`config.mk`:
```
export PLATFORM = asap7
export DESIGN_NAME = pipelined_carry_add
export DESIGN_NICKNAME = d
export VERILOG_FILES = /design/src/rtl/pipelined_carry_add.sv
export SDC_FILE = /design/constraint.sdc
export NUM_CORES = 1
export LEC_CHECK = 0
export ABC_CLOCK_PERIOD_IN_PS = 734
export BUFFER_PORTS_ARGS = -buffer_cell BUFx2_ASAP7_75t_R
export CAP_MARGIN = 25
export CELL_PAD_IN_SITES_DETAIL_PLACEMENT = 1
export CELL_PAD_IN_SITES_GLOBAL_PLACEMENT = 1
export CORE_MARGIN = 2
export CORE_UTILIZATION = 51
export CORNER = BC
export CTS_CLUSTER_DIAMETER = 50
export DETAILED_ROUTE_END_ITERATION = 8
export GPL_TIMING_DRIVEN = 0
export PLACE_DENSITY = 0.95
export SLEW_MARGIN = 30
export SYNTH_ARGS = -nofsm -noshare
export SYNTH_HDL_FRONTEND = slang
export SYNTH_SLANG_ARGS = --single-unit
export TNS_END_PERCENT = 20
```
`constraint.sdc`:
```
# times in ps, capacitances in fF
create_clock -name clk -period 734 [get_ports clk]
set_input_delay 110.1 -clock clk [delete_from_list [all_inputs] [get_ports clk]]
set_output_delay 110.1 -clock clk [all_outputs]
set_load 1 [all_outputs]
```
`src/rtl/pipelined_carry_add.sv`:
```
// pipelined_carry_add
//
// Pipelined WIDTH-bit adder built from NSEG = WIDTH/SEG_W ripple segments.
// Segment k is added in pipeline stage k using the carry registered by
// stage k-1. The upper operand segments travel alongside the partial sum
// until their own stage is reached. All stages advance together on
// en = out_ready | ~out_valid, which is also presented as in_ready.
//
// Optional feature (macro PCA_SUB_EN): adds a 'sub' input sampled with the
// operands. When it is set, the block computes a + ~b + 1 (a - b) and
// ignores cin. cout=1 then means "no borrow".
//
// Parameters:
//   WIDTH  operand/sum width, must be a positive multiple of SEG_W
//   SEG_W  bits added per pipeline stage
//
// Ports:
//   clk, rst              clock, synchronous active-high reset
//   in_valid / in_ready   input handshake for a, b, cin (and sub)
//   a, b, cin             operands and carry-in
//   sub                   subtract select (PCA_SUB_EN builds only)
//   out_valid / out_ready output handshake for sum, cout, ovf
//   sum                   a + b + cin modulo 2^WIDTH
//   cout                  carry out of the MSB
//   ovf                   signed overflow (carry into MSB xor cout)
module pipelined_carry_add #(
  parameter int WIDTH = 32,
  parameter int SEG_W = 8
) (
  input  logic             clk,
  input  logic             rst,
  input  logic             in_valid,
  output logic             in_ready,
  input  logic [WIDTH-1:0] a,
  input  logic [WIDTH-1:0] b,
  input  logic             cin,
`ifdef PCA_SUB_EN
  input  logic             sub,
`endif
  output logic             out_valid,
  input  logic             out_ready,
  output logic [WIDTH-1:0] sum,
  output logic             cout,
  output logic             ovf
);

  localparam int NSEG = (SEG_W > 0 && WIDTH >= SEG_W) ? (WIDTH / SEG_W) : 1;

  if (SEG_W <= 0 || WIDTH <= 0 || (WIDTH % SEG_W) != 0) begin : g_bad_cfg
    $error("pipelined_carry_add: WIDTH must be a positive multiple of SEG_W");
  end

  // Signed overflow from the MSB column: the carry into the MSB is
  // recovered as a ^ b ^ sum at that bit, then compared with the carry out.
  function automatic logic signed_ovf(input logic a_msb, input logic b_msb,
                                      input logic sum_msb, input logic carry_out);
    logic carry_into_msb;
    carry_into_msb = a_msb ^ b_msb ^ sum_msb;
    return carry_into_msb ^ carry_out;
  endfunction

  // Stage-boundary chains: index k is the input of stage k, index NSEG the
  // pipeline output.
  logic [NSEG:0]    vld_c;
  logic [NSEG:0]    cry_c;
  logic [WIDTH-1:0] opa_c [NSEG];
  logic [WIDTH-1:0] opb_c [NSEG];
  logic [WIDTH-1:0] sum_c [NSEG+1];

  logic             en;
  logic [WIDTH-1:0] b_in;
  logic             c_in;

  assign en       = out_ready | ~out_valid;
  assign in_ready = en;

`ifdef PCA_SUB_EN
  // Subtraction is folded into the operands: invert b and force carry-in.
  always_comb begin
    b_in = b;
    c_in = cin;
    if (sub) begin
      b_in = ~b;
      c_in = 1'b1;
    end else begin
      b_in = b;
      c_in = cin;
    end
  end
`else
  // Addition only: operands enter the pipeline unchanged.
  always_comb begin
    b_in = b;
    c_in = cin;
  end
`endif

  assign vld_c[0] = in_valid;
  assign cry_c[0] = c_in;
  assign opa_c[0] = a;
  assign opb_c[0] = b_in;
  assign sum_c[0] = '0;

  for (genvar k = 0; k < NSEG; k++) begin : g_stage
    logic [SEG_W:0]   seg;
    logic [WIDTH-1:0] s_next;
    logic             vld_r;
    logic             cry_r;
    logic [WIDTH-1:0] sum_r;

    assign seg = {1'b0, opa_c[k][k*SEG_W +: SEG_W]}
               + {1'b0, opb_c[k][k*SEG_W +: SEG_W]}
               + {{SEG_W{1'b0}}, cry_c[k]};

    // Merge this stage's segment into the running low-order sum.
    always_comb begin
      s_next = sum_c[k];
      s_next[k*SEG_W +: SEG_W] = seg[SEG_W-1:0];
    end

    // Stage register: valid, carry and partial sum advance together on en.
    always_ff @(posedge clk) begin
      if (rst) begin
        vld_r <= 1'b0;
        cry_r <= 1'b0;
        sum_r <= '0;
      end else if (en) begin
        vld_r <= vld_c[k];
        cry_r <= seg[SEG_W];
        sum_r <= s_next;
      end
    end

    assign vld_c[k+1] = vld_r;
    assign cry_c[k+1] = cry_r;
    assign sum_c[k+1] = sum_r;

    if (k < NSEG - 1) begin : g_skew
      logic [WIDTH-1:0] a_r;
      logic [WIDTH-1:0] b_r;

      // Skewed operand copies carry the not-yet-added segments forward.
      always_ff @(posedge clk) begin
        if (rst) begin
          a_r <= '0;
          b_r <= '0;
        end else if (en) begin
          a_r <= opa_c[k];
          b_r <= opb_c[k];
        end
      end

      assign opa_c[k+1] = a_r;
      assign opb_c[k+1] = b_r;
    end else begin : g_tail
      logic ovf_r;

      // Overflow is resolved in the last stage, where the MSB column is added.
      always_ff @(posedge clk) begin
        if (rst) begin
          ovf_r <= 1'b0;
        end else if (en) begin
          ovf_r <= signed_ovf(opa_c[k][WIDTH-1], opb_c[k][WIDTH-1],
                              seg[SEG_W-1], seg[SEG_W]);
        end
      end

      assign ovf = ovf_r;
    end
  end

  assign out_valid = vld_c[NSEG];
  assign cout      = cry_c[NSEG];
  assign sum       = sum_c[NSEG];

endmodule
```
==> impl_metrics.json, run 1 <==
{
  "r2r_setup_slack_ps": 463,
  "numClockSinks": 185,
  "placedInstanceArea_um2": 131,
  "layout_commonest_cell": "DFFHQNx1",
  "postSynthCellCount": 867,
  "setup_repair_after_global_routing_missed_its_margin": "false",
  "total_leakage_power_nw": 92.9,
  "antenna_violating_nets_post_route": 0,
  "cp_max_fo": 10,
  "synth-seq-area-share_pct": 45.0,
  "critPathCaptureType": "primary output",
  "power.total_mw": 0.918,
  "crit_reg_reg_endpoint": "ovf$_SDFFE_PP0P_",
  "post_drt_wl_per_cell_um": 2.64,
  "hold_path_class": "register to register",
  "critical_path_arrival_ps": 249,
  "setup_violations": 0,
  "m4WireLength_um": 295,
  "critical-path-top-cell-by-count": "BUFx2",
  "cts_tree": "done",
  "final.min_clock_period_ps": 359,
  "netlist_area_um2": 120,
  "outcome": "finished, final reports clean",
  "finalHoldViolations": 0,
  "timing_max_transition_violations_final": 0,
  "synthDistinctLibCells": 31,
  "grt_start_max_net_pins": 17,
  "gp_congestion": 0.594,
  "numPortBuffers": 103,
  "drc_viols": 0,
  "setup.worst_path.class": "input pin to primary output",
  "post_synth.cell_area_avg_um2": 0.138,
  "fraction_of_layout_instances_using_a_drive_strength_above_1_pct": 49.1,
  "start_kind": "input pin",
  "worst_setup_hold_path_clk_slew_ps": 15,
  "syn2layout_area_growth_pct": 14.2,
  "total_of_hold_buffers_inserted_after_clock_tree_synthesis": 0,
  "later_pin_clock_latency_in_the_skew_report_ps": 65,
  "clock-skew-final_ps": 5.16,
  "grtUsageTotal_pct": 9.42,
  "cts-resized-gates": 0,
  "m2_length_um": 1050,
  "ctsLongestPathBuffers": 2,
  "power_density_nw_per_um2": 6710,
  "hold_path_end": "out_valid$_SDFFE_PP0P_",
  "crit_slowest_cell": "BUFx2",
  "max_freq_mhz": 2790,
  "maxUsedRoutingLayer": "M5",
  "vdd_drop_max_mv": 2.06,
  "cts_setup_buffers": 0,
  "overall_via_count_from_detail_route": 8314,
  "largest_incremental_delay_on_the_critical_path_ps": 34,
  "drt-pass1-iter-count": 3,
  "crit_chain": "BUFx2, NOR2x2, INVx1, BUFx2, BUFx2, BUFx2",
  "ioPinCount": 105,
  "synth_seq_cells": 185,
  "wl_m3_um": 1480,
  "whs_path_depth": 1,
  "vias_in_the_first_global_route": 7937,
  "hpwl_um": 2120,
  "timing.max_slew.rel_slack_pct": 82.6,
  "ff2ff_path_depth": 12,
  "ys_warn_count": 1,
  "setup_tns_ps": 0,
  "num_antenna_cells": 0,
  "regToRegStartpoint": "g_stage[2].g_skew.a_r[24]$_SDFFE_PP0P_",
  "first_iter_violations": 282,
  "layout.cells.non_filler": 1112,
  "worst_pin_slew_ps": 55.7,
  "floorplan.die.width_um": 19.3,
  "placedCellCount": 1082,
  "crit_required_ps": 624,
  "route.final.wire_length_um": 2930,
  "synthesis.nets": 946,
  "cap_viol_max_count": 0,
  "final_design_area_no_fill_um2": 137,
  "core.rowCount": 56,
  "global_route.overflow_total": 0,
  "design.core.area_um2": 230,
  "final_cell_mix": "DFFHQNx1, OA211x2, BUFx2",
  "period_share_pct": 48.9,
  "floorplan.die_area_um2": 373,
  "cts-root-buf": "BUFx4",
  "cts-htree-levels": 4,
  "grt_first_pass_wirelength_um": 4380,
  "chipHeight_um": 19.3,
  "vias_per_inst": 7.48,
  "fin_nets": 1068,
  "initial_cell_density_of_the_core_pct": 52.0,
  "cts_inserted_buffers": 17,
  "holdCritStartpoint": "g_stage[2].vld_r$_SDFFE_PP0P_"
}
[worst max-delay path, delay by kind of cell]
family / cells / cell delay, ps
buffers and inverters: 5 / 116
AND/OR/NAND/NOR: 1 / 15
[cells in the mapped netlist]
cell type	n	share of area, %
OA222x2	1	0.15
MAJx2	24	2.6
OA221x2	1	0.19
AO22x1	1	0.11
AO221x1	3	0.37
FAx1	10	1.7
BUFx3	2	0.15
AOI22x1	1	0.12
OA21x2	7	0.60
NAND2x1	154	11
AND3x1	2	0.15
OA22x2	3	0.37
NOR2x2	1	0.12
XNOR2x1	5	0.73
AOI21x1	9	0.88
AND2x2	8	0.58
XOR2x2	16	2.1
XNOR2x2	23	3.1
AO21x1	10	0.73
OR2x2	33	2.4
NOR2x1	6	0.44
AND5x1	1	0.097
BUFx2	60	3.7
AND3x2	1	0.085
DFFHQNx1	185	45
OA211x2	177	17
AO32x1	1	0.097
OR3x1	2	0.15
INVx1	115	4.2
OAI21x1	4	0.39
AO211x2	1	0.19
[worst max-delay path by stage]
stage | startpoint | to | slack (ps) | cells after the start
6_report | out_ready | in_ready | 375 | 6
5_1_grt | out_valid$_SDFFE_PP0P_ | in_ready | 370 | 5
4_1_cts | out_ready | in_ready | 378 | 6
3_5_place_dp | out_ready | in_ready | 382 | 6
3_3_place_gp | out_ready | in_ready | 385 | 6
2_1_floorplan | b[0] | g_stage[0].sum_r[7]$_SDFFE_PP0P_ | 417 | 11
[cell families (layout without fill, tap and decap cells)]
| kind of cell | after synthesis | in the layout | synth area share, % |
|---|---|---|---|
| XOR/XNOR | 44 | 44 | 5.95 |
| AND/OR/NAND/NOR | 208 | 208 | 15.3 |
| adder cells (fa/ha/maj) | 34 | 34 | 4.33 |
| AO/OA/AOI/OAI | 219 | 219 | 21.4 |
| buffers and inverters | 177 | 310 | 8.00 |
| flip-flops | 185 | 185 | 45.0 |
[per-layer routing]
layer	global-route usage, %	vias to the layer above
M1	-	3099
M2	20.1	4642
M3	20.1	488
M4	2.78	85
M5	2.56	0
M6	0	0
M7	0	-
[through the flow]
stage	hold slack, ps	worst slack [ps]	utilization [%]
final	38.7	375	59.4
after global routing	40.5	370	59.4
after CTS	39.8	378	59.4
after detailed placement	38.6	382	56.7
after global placement	37.3	385	56.7
after floorplan	36.7	417	-
[layout make-up]
type | instances | area [µm²]
Timing Repair Buffer | 103 | 7.51
Sequential cell | 185 | 53.9
Inverter | 115 | 5.03
Buffer | 62 | 4.55
Tap cell | 112 | 3.27
Multi-Input combinational cell | 505 | 56.3
Clock buffer | 23 | 5.06
Fill cell | 1585 | 93.4
Clock inverter | 7 | 1.20
[state kept, by name, summed over array words and instances (netlist names)]
register            flops
g_stage.vld_r           3
g_stage.g_skew.b_r     48
out_valid               1
ovf                     1
sum                    32
g_stage.g_skew.a_r     48
g_stage.cry_r           3
g_stage.sum_r          48
cout                    1
[power by group]
group	internal, mW	switching, mW
Combinational	0.0718	0.0546
Clock	0.204	0.154
Sequential	0.413	0.0202
Note: power is estimated with default switching activity, not from simulation.
==> inputs of run 2 (changes only) <==
ABC_CLOCK_PERIOD_IN_PS = 300   (was 734)
CORE_UTILIZATION = 43   (was 51)
PLACE_DENSITY = 0.86   (was 0.95)
clock period = 300 ps   (was 734 ps; I/O delays follow)
==> impl_metrics.json, run 2 (synthesis gave the netlist of run 1 again) <==
{
  "first_iter_violations": 280,
  "clock-skew-final_ps": 5.84,
  "cts-resized-gates": 0,
  "overall_via_count_from_detail_route": 8228,
  "worst_path_dominant_cell_family": "buffers and inverters",
  "setup.worst_path.class": "register to primary output",
  "power_density_nw_per_um2": 16000,
  "floorplan.die_area_um2": 428,
  "antenna_violating_nets_post_route": 0,
  "finalHoldViolations": 0,
  "route.final.wire_length_um": 2790,
  "later_pin_clock_latency_in_the_skew_report_ps": 67,
  "largest_incremental_delay_on_the_critical_path_ps": 50,
  "cts-root-buf": "BUFx4",
  "numClockSinks": 185,
  "m2_length_um": 1060,
  "total_of_hold_buffers_inserted_after_clock_tree_synthesis": 22,
  "setup_violations": 0,
  "reg.largest.list": "g_stage.g_skew.a_r: 48 flops, g_stage.g_skew.b_r: 48 flops, g_stage.sum_r: 48 flops",
  "fin_nets": 1095,
  "path_buf_inv": 4,
  "initial_cell_density_of_the_core_pct": 43.7,
  "critical_path_arrival_ps": 242,
  "total_leakage_power_nw": 93.8,
  "grt_start_max_net_pins": 19,
  "gp_congestion": 0.560,
  "numPortBuffers": 103,
  "crit_required_ps": 255,
  "vias_per_inst": 7.15,
  "worst_setup_hold_path_clk_slew_ps": 14,
  "vdd_drop_max_mv": 6.72,
  "cts_setup_buffers": 0,
  "layout.core_utilization_pct": 50.8,
  "chipHeight_um": 20.7,
  "placement.setup.worst_slack_ps": 24.3,
  "crit_chain": "NOR2x2, INVx1, BUFx2, BUFx2, BUFx2",
  "final_cell_mix": "BUFx2, DFFHQNx1, OA211x2",
  "fraction_of_layout_instances_using_a_drive_strength_above_1_pct": 50.5,
  "timing.max_slew.rel_slack_pct": 82.7,
  "hold_path_class": "input pin to register",
  "max_freq_mhz": 3490,
  "ctsLongestPathBuffers": 2,
  "cap_viol_max_count": 0,
  "post_drt_wl_per_cell_um": 2.43,
  "grtUsageTotal_pct": 7.79,
  "worst_slack_ps": 13.5,
  "num_antenna_cells": 0,
  "core.rowCount": 61,
  "critical-path-top-cell-by-count": "BUFx2",
  "grt_first_pass_wirelength_um": 4220,
  "start_kind": "register",
  "wl_m3_um": 1360,
  "worst_hold_slack_after_final_layout_ps": 8.61,
  "setup_tns_ps": 0,
  "power.total_mw": 2.22,
  "vias_in_the_first_global_route": 7739,
  "num-fill-cells": 1736,
  "syn2layout_area_growth_pct": 16.2,
  "drc_viols": 0,
  "m4WireLength_um": 266,
  "design.core.area_um2": 274,
  "hpwl_um": 2110,
  "cts-htree-levels": 4,
  "period_share_pct": 95.5,
  "worst_pin_slew_ps": 55.4,
  "floorplan.die.width_um": 20.7,
  "final.min_clock_period_ps": 287,
  "ioPinCount": 105,
  "timing_max_transition_violations_final": 0,
  "global_route.overflow_total": 0,
  "cts_inserted_buffers": 17,
  "setup_repair_after_global_routing_missed_its_margin": "false",
  "cts_tree": "done",
  "drt-pass1-iter-count": 4,
  "layout_commonest_cell": "BUFx2",
  "critPathCaptureType": "primary output",
  "crit_slowest_cell": "DFFHQNx1",
  "cp_max_fo": 10,
  "outcome": "finished, final reports clean"
}
[run 2: cell types whose count changed in the layout (fill, tap and decap cells not counted), sizes merged]
cell     before  now
BUF         188  212
CKINVDC       2    3
INV         120  124
[run 2: path summary, 6_finish.rpt]
path	start	end	slack (ps)	depth (start not counted)
min	rst	out_valid$_SDFFE_PP0P_	9	3
min reg2reg	g_stage[2].vld_r$_SDFFE_PP0P_	out_valid$_SDFFE_PP0P_	36	1
max	out_valid$_SDFFE_PP0P_	in_ready	13	5
max reg2reg	g_stage[2].g_skew.a_r[24]$_SDFFE_PP0P_	sum[31]$_SDFFE_PP0P_	31	12
[run 2: metrics by stage]
step / cell area [µm²] / cells
6_report: 139 / 1151
5_1_grt: 139 / 1151
4_1_cts: 139 / 1146
3_5_place_dp: 131 / 1092
3_3_place_gp: 131 / 1092
2_1_floorplan: 120 / 867
[run 2: worst reg2reg max path, stage by stage, from the launching register on]
cell and delay (ps):
DFFHQNx1 35, INVx1 14, FAx1 17, INVx1 13, FAx1 19, INVx1 14
FAx1 23, MAJx2 27, MAJx2 23, MAJx2 22, MAJx2 24, XNOR2x1 18
AOI21x1 9
[run 2: cell type report]
type	count	area, µm²	area share (%)
Sequential cell	185	53.9	38.8
Timing Repair Buffer	130	9.48	6.81
Multi-Input combinational cell	505	56.3	40.4
Inverter	115	5.03	3.61
Tap cell	122	3.56	2.56
Clock buffer	20	4.27	3.07
Buffer	62	4.55	3.27
Clock inverter	12	2.06	1.48
[run 2: power by group]
part | total (mW) | internal [mW] | leakage (nW) | switching, mW
registers | 1.06 | 1.01 | 30.0 | 0.0481
clock network | 0.849 | 0.442 | 5.32 | 0.407
logic | 0.313 | 0.181 | 58.6 | 0.132
[run 2: layer usage]
| layer | share of wire (%) | track usage [%] |
|---|---|---|
| M7 | 0 | 0 |
| M6 | 0 | 0 |
| M5 | 3.6 | 2.40 |
| M4 | 9.5 | 2.43 |
| M3 | 49 | 16.1 |
| M2 | 38 | 17.0 |
==> inputs of run 3 (changes only) <==
GPL_TIMING_DRIVEN = 1   (was 0)
==> impl_metrics.json, run 3 (synthesis gave the netlist of run 1 again) <==
{
  "antenna_violating_nets_post_route": 0,
  "later_pin_clock_latency_in_the_skew_report_ps": 67,
  "grt_first_pass_wirelength_um": 3600,
  "power_density_nw_per_um2": 15900,
  "grt_start_max_net_pins": 102,
  "chipHeight_um": 20.7,
  "layout_commonest_cell": "DFFHQNx1",
  "setup_tns_ps": 0,
  "total_leakage_power_nw": 91.8,
  "ctsLongestPathBuffers": 2,
  "drc_viols": 0,
  "numClockSinks": 185,
  "outcome": "finished, final reports clean",
  "cp_num_cells": 4,
  "finalHoldViolations": 0,
  "overall_via_count_from_detail_route": 7601,
  "grtUsageTotal_pct": 6.31,
  "cap_viol_max_count": 0,
  "global_route.overflow_total": 0,
  "ff2ff_path_depth": 12,
  "path_buf_inv": 3,
  "route.final.wire_length_um": 2250,
  "cts-htree-levels": 4,
  "final_cell_mix": "DFFHQNx1, OA211x2, NAND2x1",
  "fraction_of_layout_instances_using_a_drive_strength_above_1_pct": 48.3,
  "worst_path_dominant_cell_family": "buffers and inverters",
  "setup_violations": 0,
  "max_freq_mhz": 3760,
  "cts-root-buf": "BUFx4",
  "vdd_drop_max_mv": 5.15,
  "worst_pin_slew_ps": 158,
  "largest_incremental_delay_on_the_critical_path_ps": 49,
  "crit_slowest_cell": "DFFHQNx1",
  "critPathCaptureType": "primary output",
  "cts_inserted_buffers": 17,
  "total_of_hold_buffers_inserted_after_clock_tree_synthesis": 11,
  "timing_max_transition_violations_final": 0,
  "hold_path_class": "input pin to register",
  "core.rowCount": 61,
  "initial_cell_density_of_the_core_pct": 43.7,
  "cp_max_fo": 33,
  "critical_path_arrival_ps": 221,
  "numPortBuffers": 104,
  "design.core.area_um2": 274,
  "floorplan.die_area_um2": 428,
  "crit_chain": "NOR2x2, INVx3, BUFx6f, BUFx2",
  "vias_in_the_first_global_route": 7267,
  "setup.worst_path.class": "register to primary output",
  "reg.largest.list": "g_stage.g_skew.a_r: 48 flops, g_stage.g_skew.b_r: 48 flops, g_stage.sum_r: 48 flops",
  "post_drt_wl_per_cell_um": 2.04,
  "vias_per_inst": 6.90,
  "cts_setup_buffers": 0,
  "start_kind": "register",
  "ioPinCount": 105,
  "crit_required_ps": 255,
  "drt-pass1-iter-count": 3,
  "whs_path_depth": 2,
  "setup_repair_after_global_routing_missed_its_margin": "false",
  "timing.max_slew.rel_slack_pct": 50.8,
  "power.total_mw": 2.18,
  "floorplan.die.width_um": 20.7,
  "gp_congestion": 0.546,
  "num_antenna_cells": 0,
  "clock-skew-final_ps": 7.99,
  "cts_tree": "done",
  "worst_setup_hold_path_clk_slew_ps": 14,
  "worst_hold_slack_after_final_layout_ps": 3.97,
  "cts-resized-gates": 0,
  "first_iter_violations": 314,
  "syn2layout_area_growth_pct": 14.0,
  "fin_nets": 1046,
  "period_share_pct": 88.7,
  "hpwl_um": 1580,
  "final.min_clock_period_ps": 266
}
==> run 3: cell types whose count changed in the layout (fill, tap and decap cells not counted), moves of 2 or more <==
cell and change:
INVx5 -3, BUFx3 +3, INVx3 +2, BUFx2 -58
INVx8 -3, BUFx6f +7, INVx1 -2
==> run 3: area by class of cell <==
cell class,instances,area (µm²)
well taps,122,3.56
flip-flops and latches,185,53.9
clock buffers,22,4.30
repair buffers,143,11.3
inverters,115,5.07
clock inverters,10,2.17
multi-input cells,505,56.3
fillers,1712,137
==> run 3: path summary, 6_finish.rpt <==
check | from | end | slack (ps)
worst max-delay path | out_valid$_SDFFE_PP0P_ | in_ready | 34
worst min-delay path | a[17] | g_stage[0].g_skew.a_r[17]$_SDFFE_PP0P_ | 4
worst max register to register | g_stage[2].g_skew.a_r[24]$_SDFFE_PP0P_ | sum[31]$_SDFFE_PP0P_ | 38
worst min register to register | g_stage[2].vld_r$_SDFFE_PP0P_ | out_valid$_SDFFE_PP0P_ | 36
==> run 3: power breakdown <==
group / internal [mW] / total (mW) / switching [mW]
Clock: 0.429 / 0.816 / 0.387
Sequential: 1.01 / 1.06 / 0.0479
Combinational: 0.179 / 0.301 / 0.122
Total: 1.62 / 2.18 / 0.557
==> run 3: stage by stage <==
step	area [µm²]	utilization, %	setup slack (ps)	std cells
6_report	137	49.9	33.8	1102
5_1_grt	137	49.9	24.2	1102
4_1_cts	135	49.3	32.1	1086
3_5_place_dp	128	46.7	25.3	1043
3_3_place_gp	128	46.7	28.5	1043
2_1_floorplan	120	-	44.8	867
==> run 3: per-layer routing <==
metal | vias up | GRT usage, % | part of all wire [%] | routed length, µm
M6 | 0 | 0 | 0 | 0
M4 | 83 | 1.94 | 6.5 | 147
M5 | 0 | 1.90 | 3.7 | 83
M3 | 260 | 13.0 | 50 | 1120
M1 | 3054 | - | - | -
M2 | 4204 | 13.8 | 40 | 901
M7 | - | 0 | 0 | 0
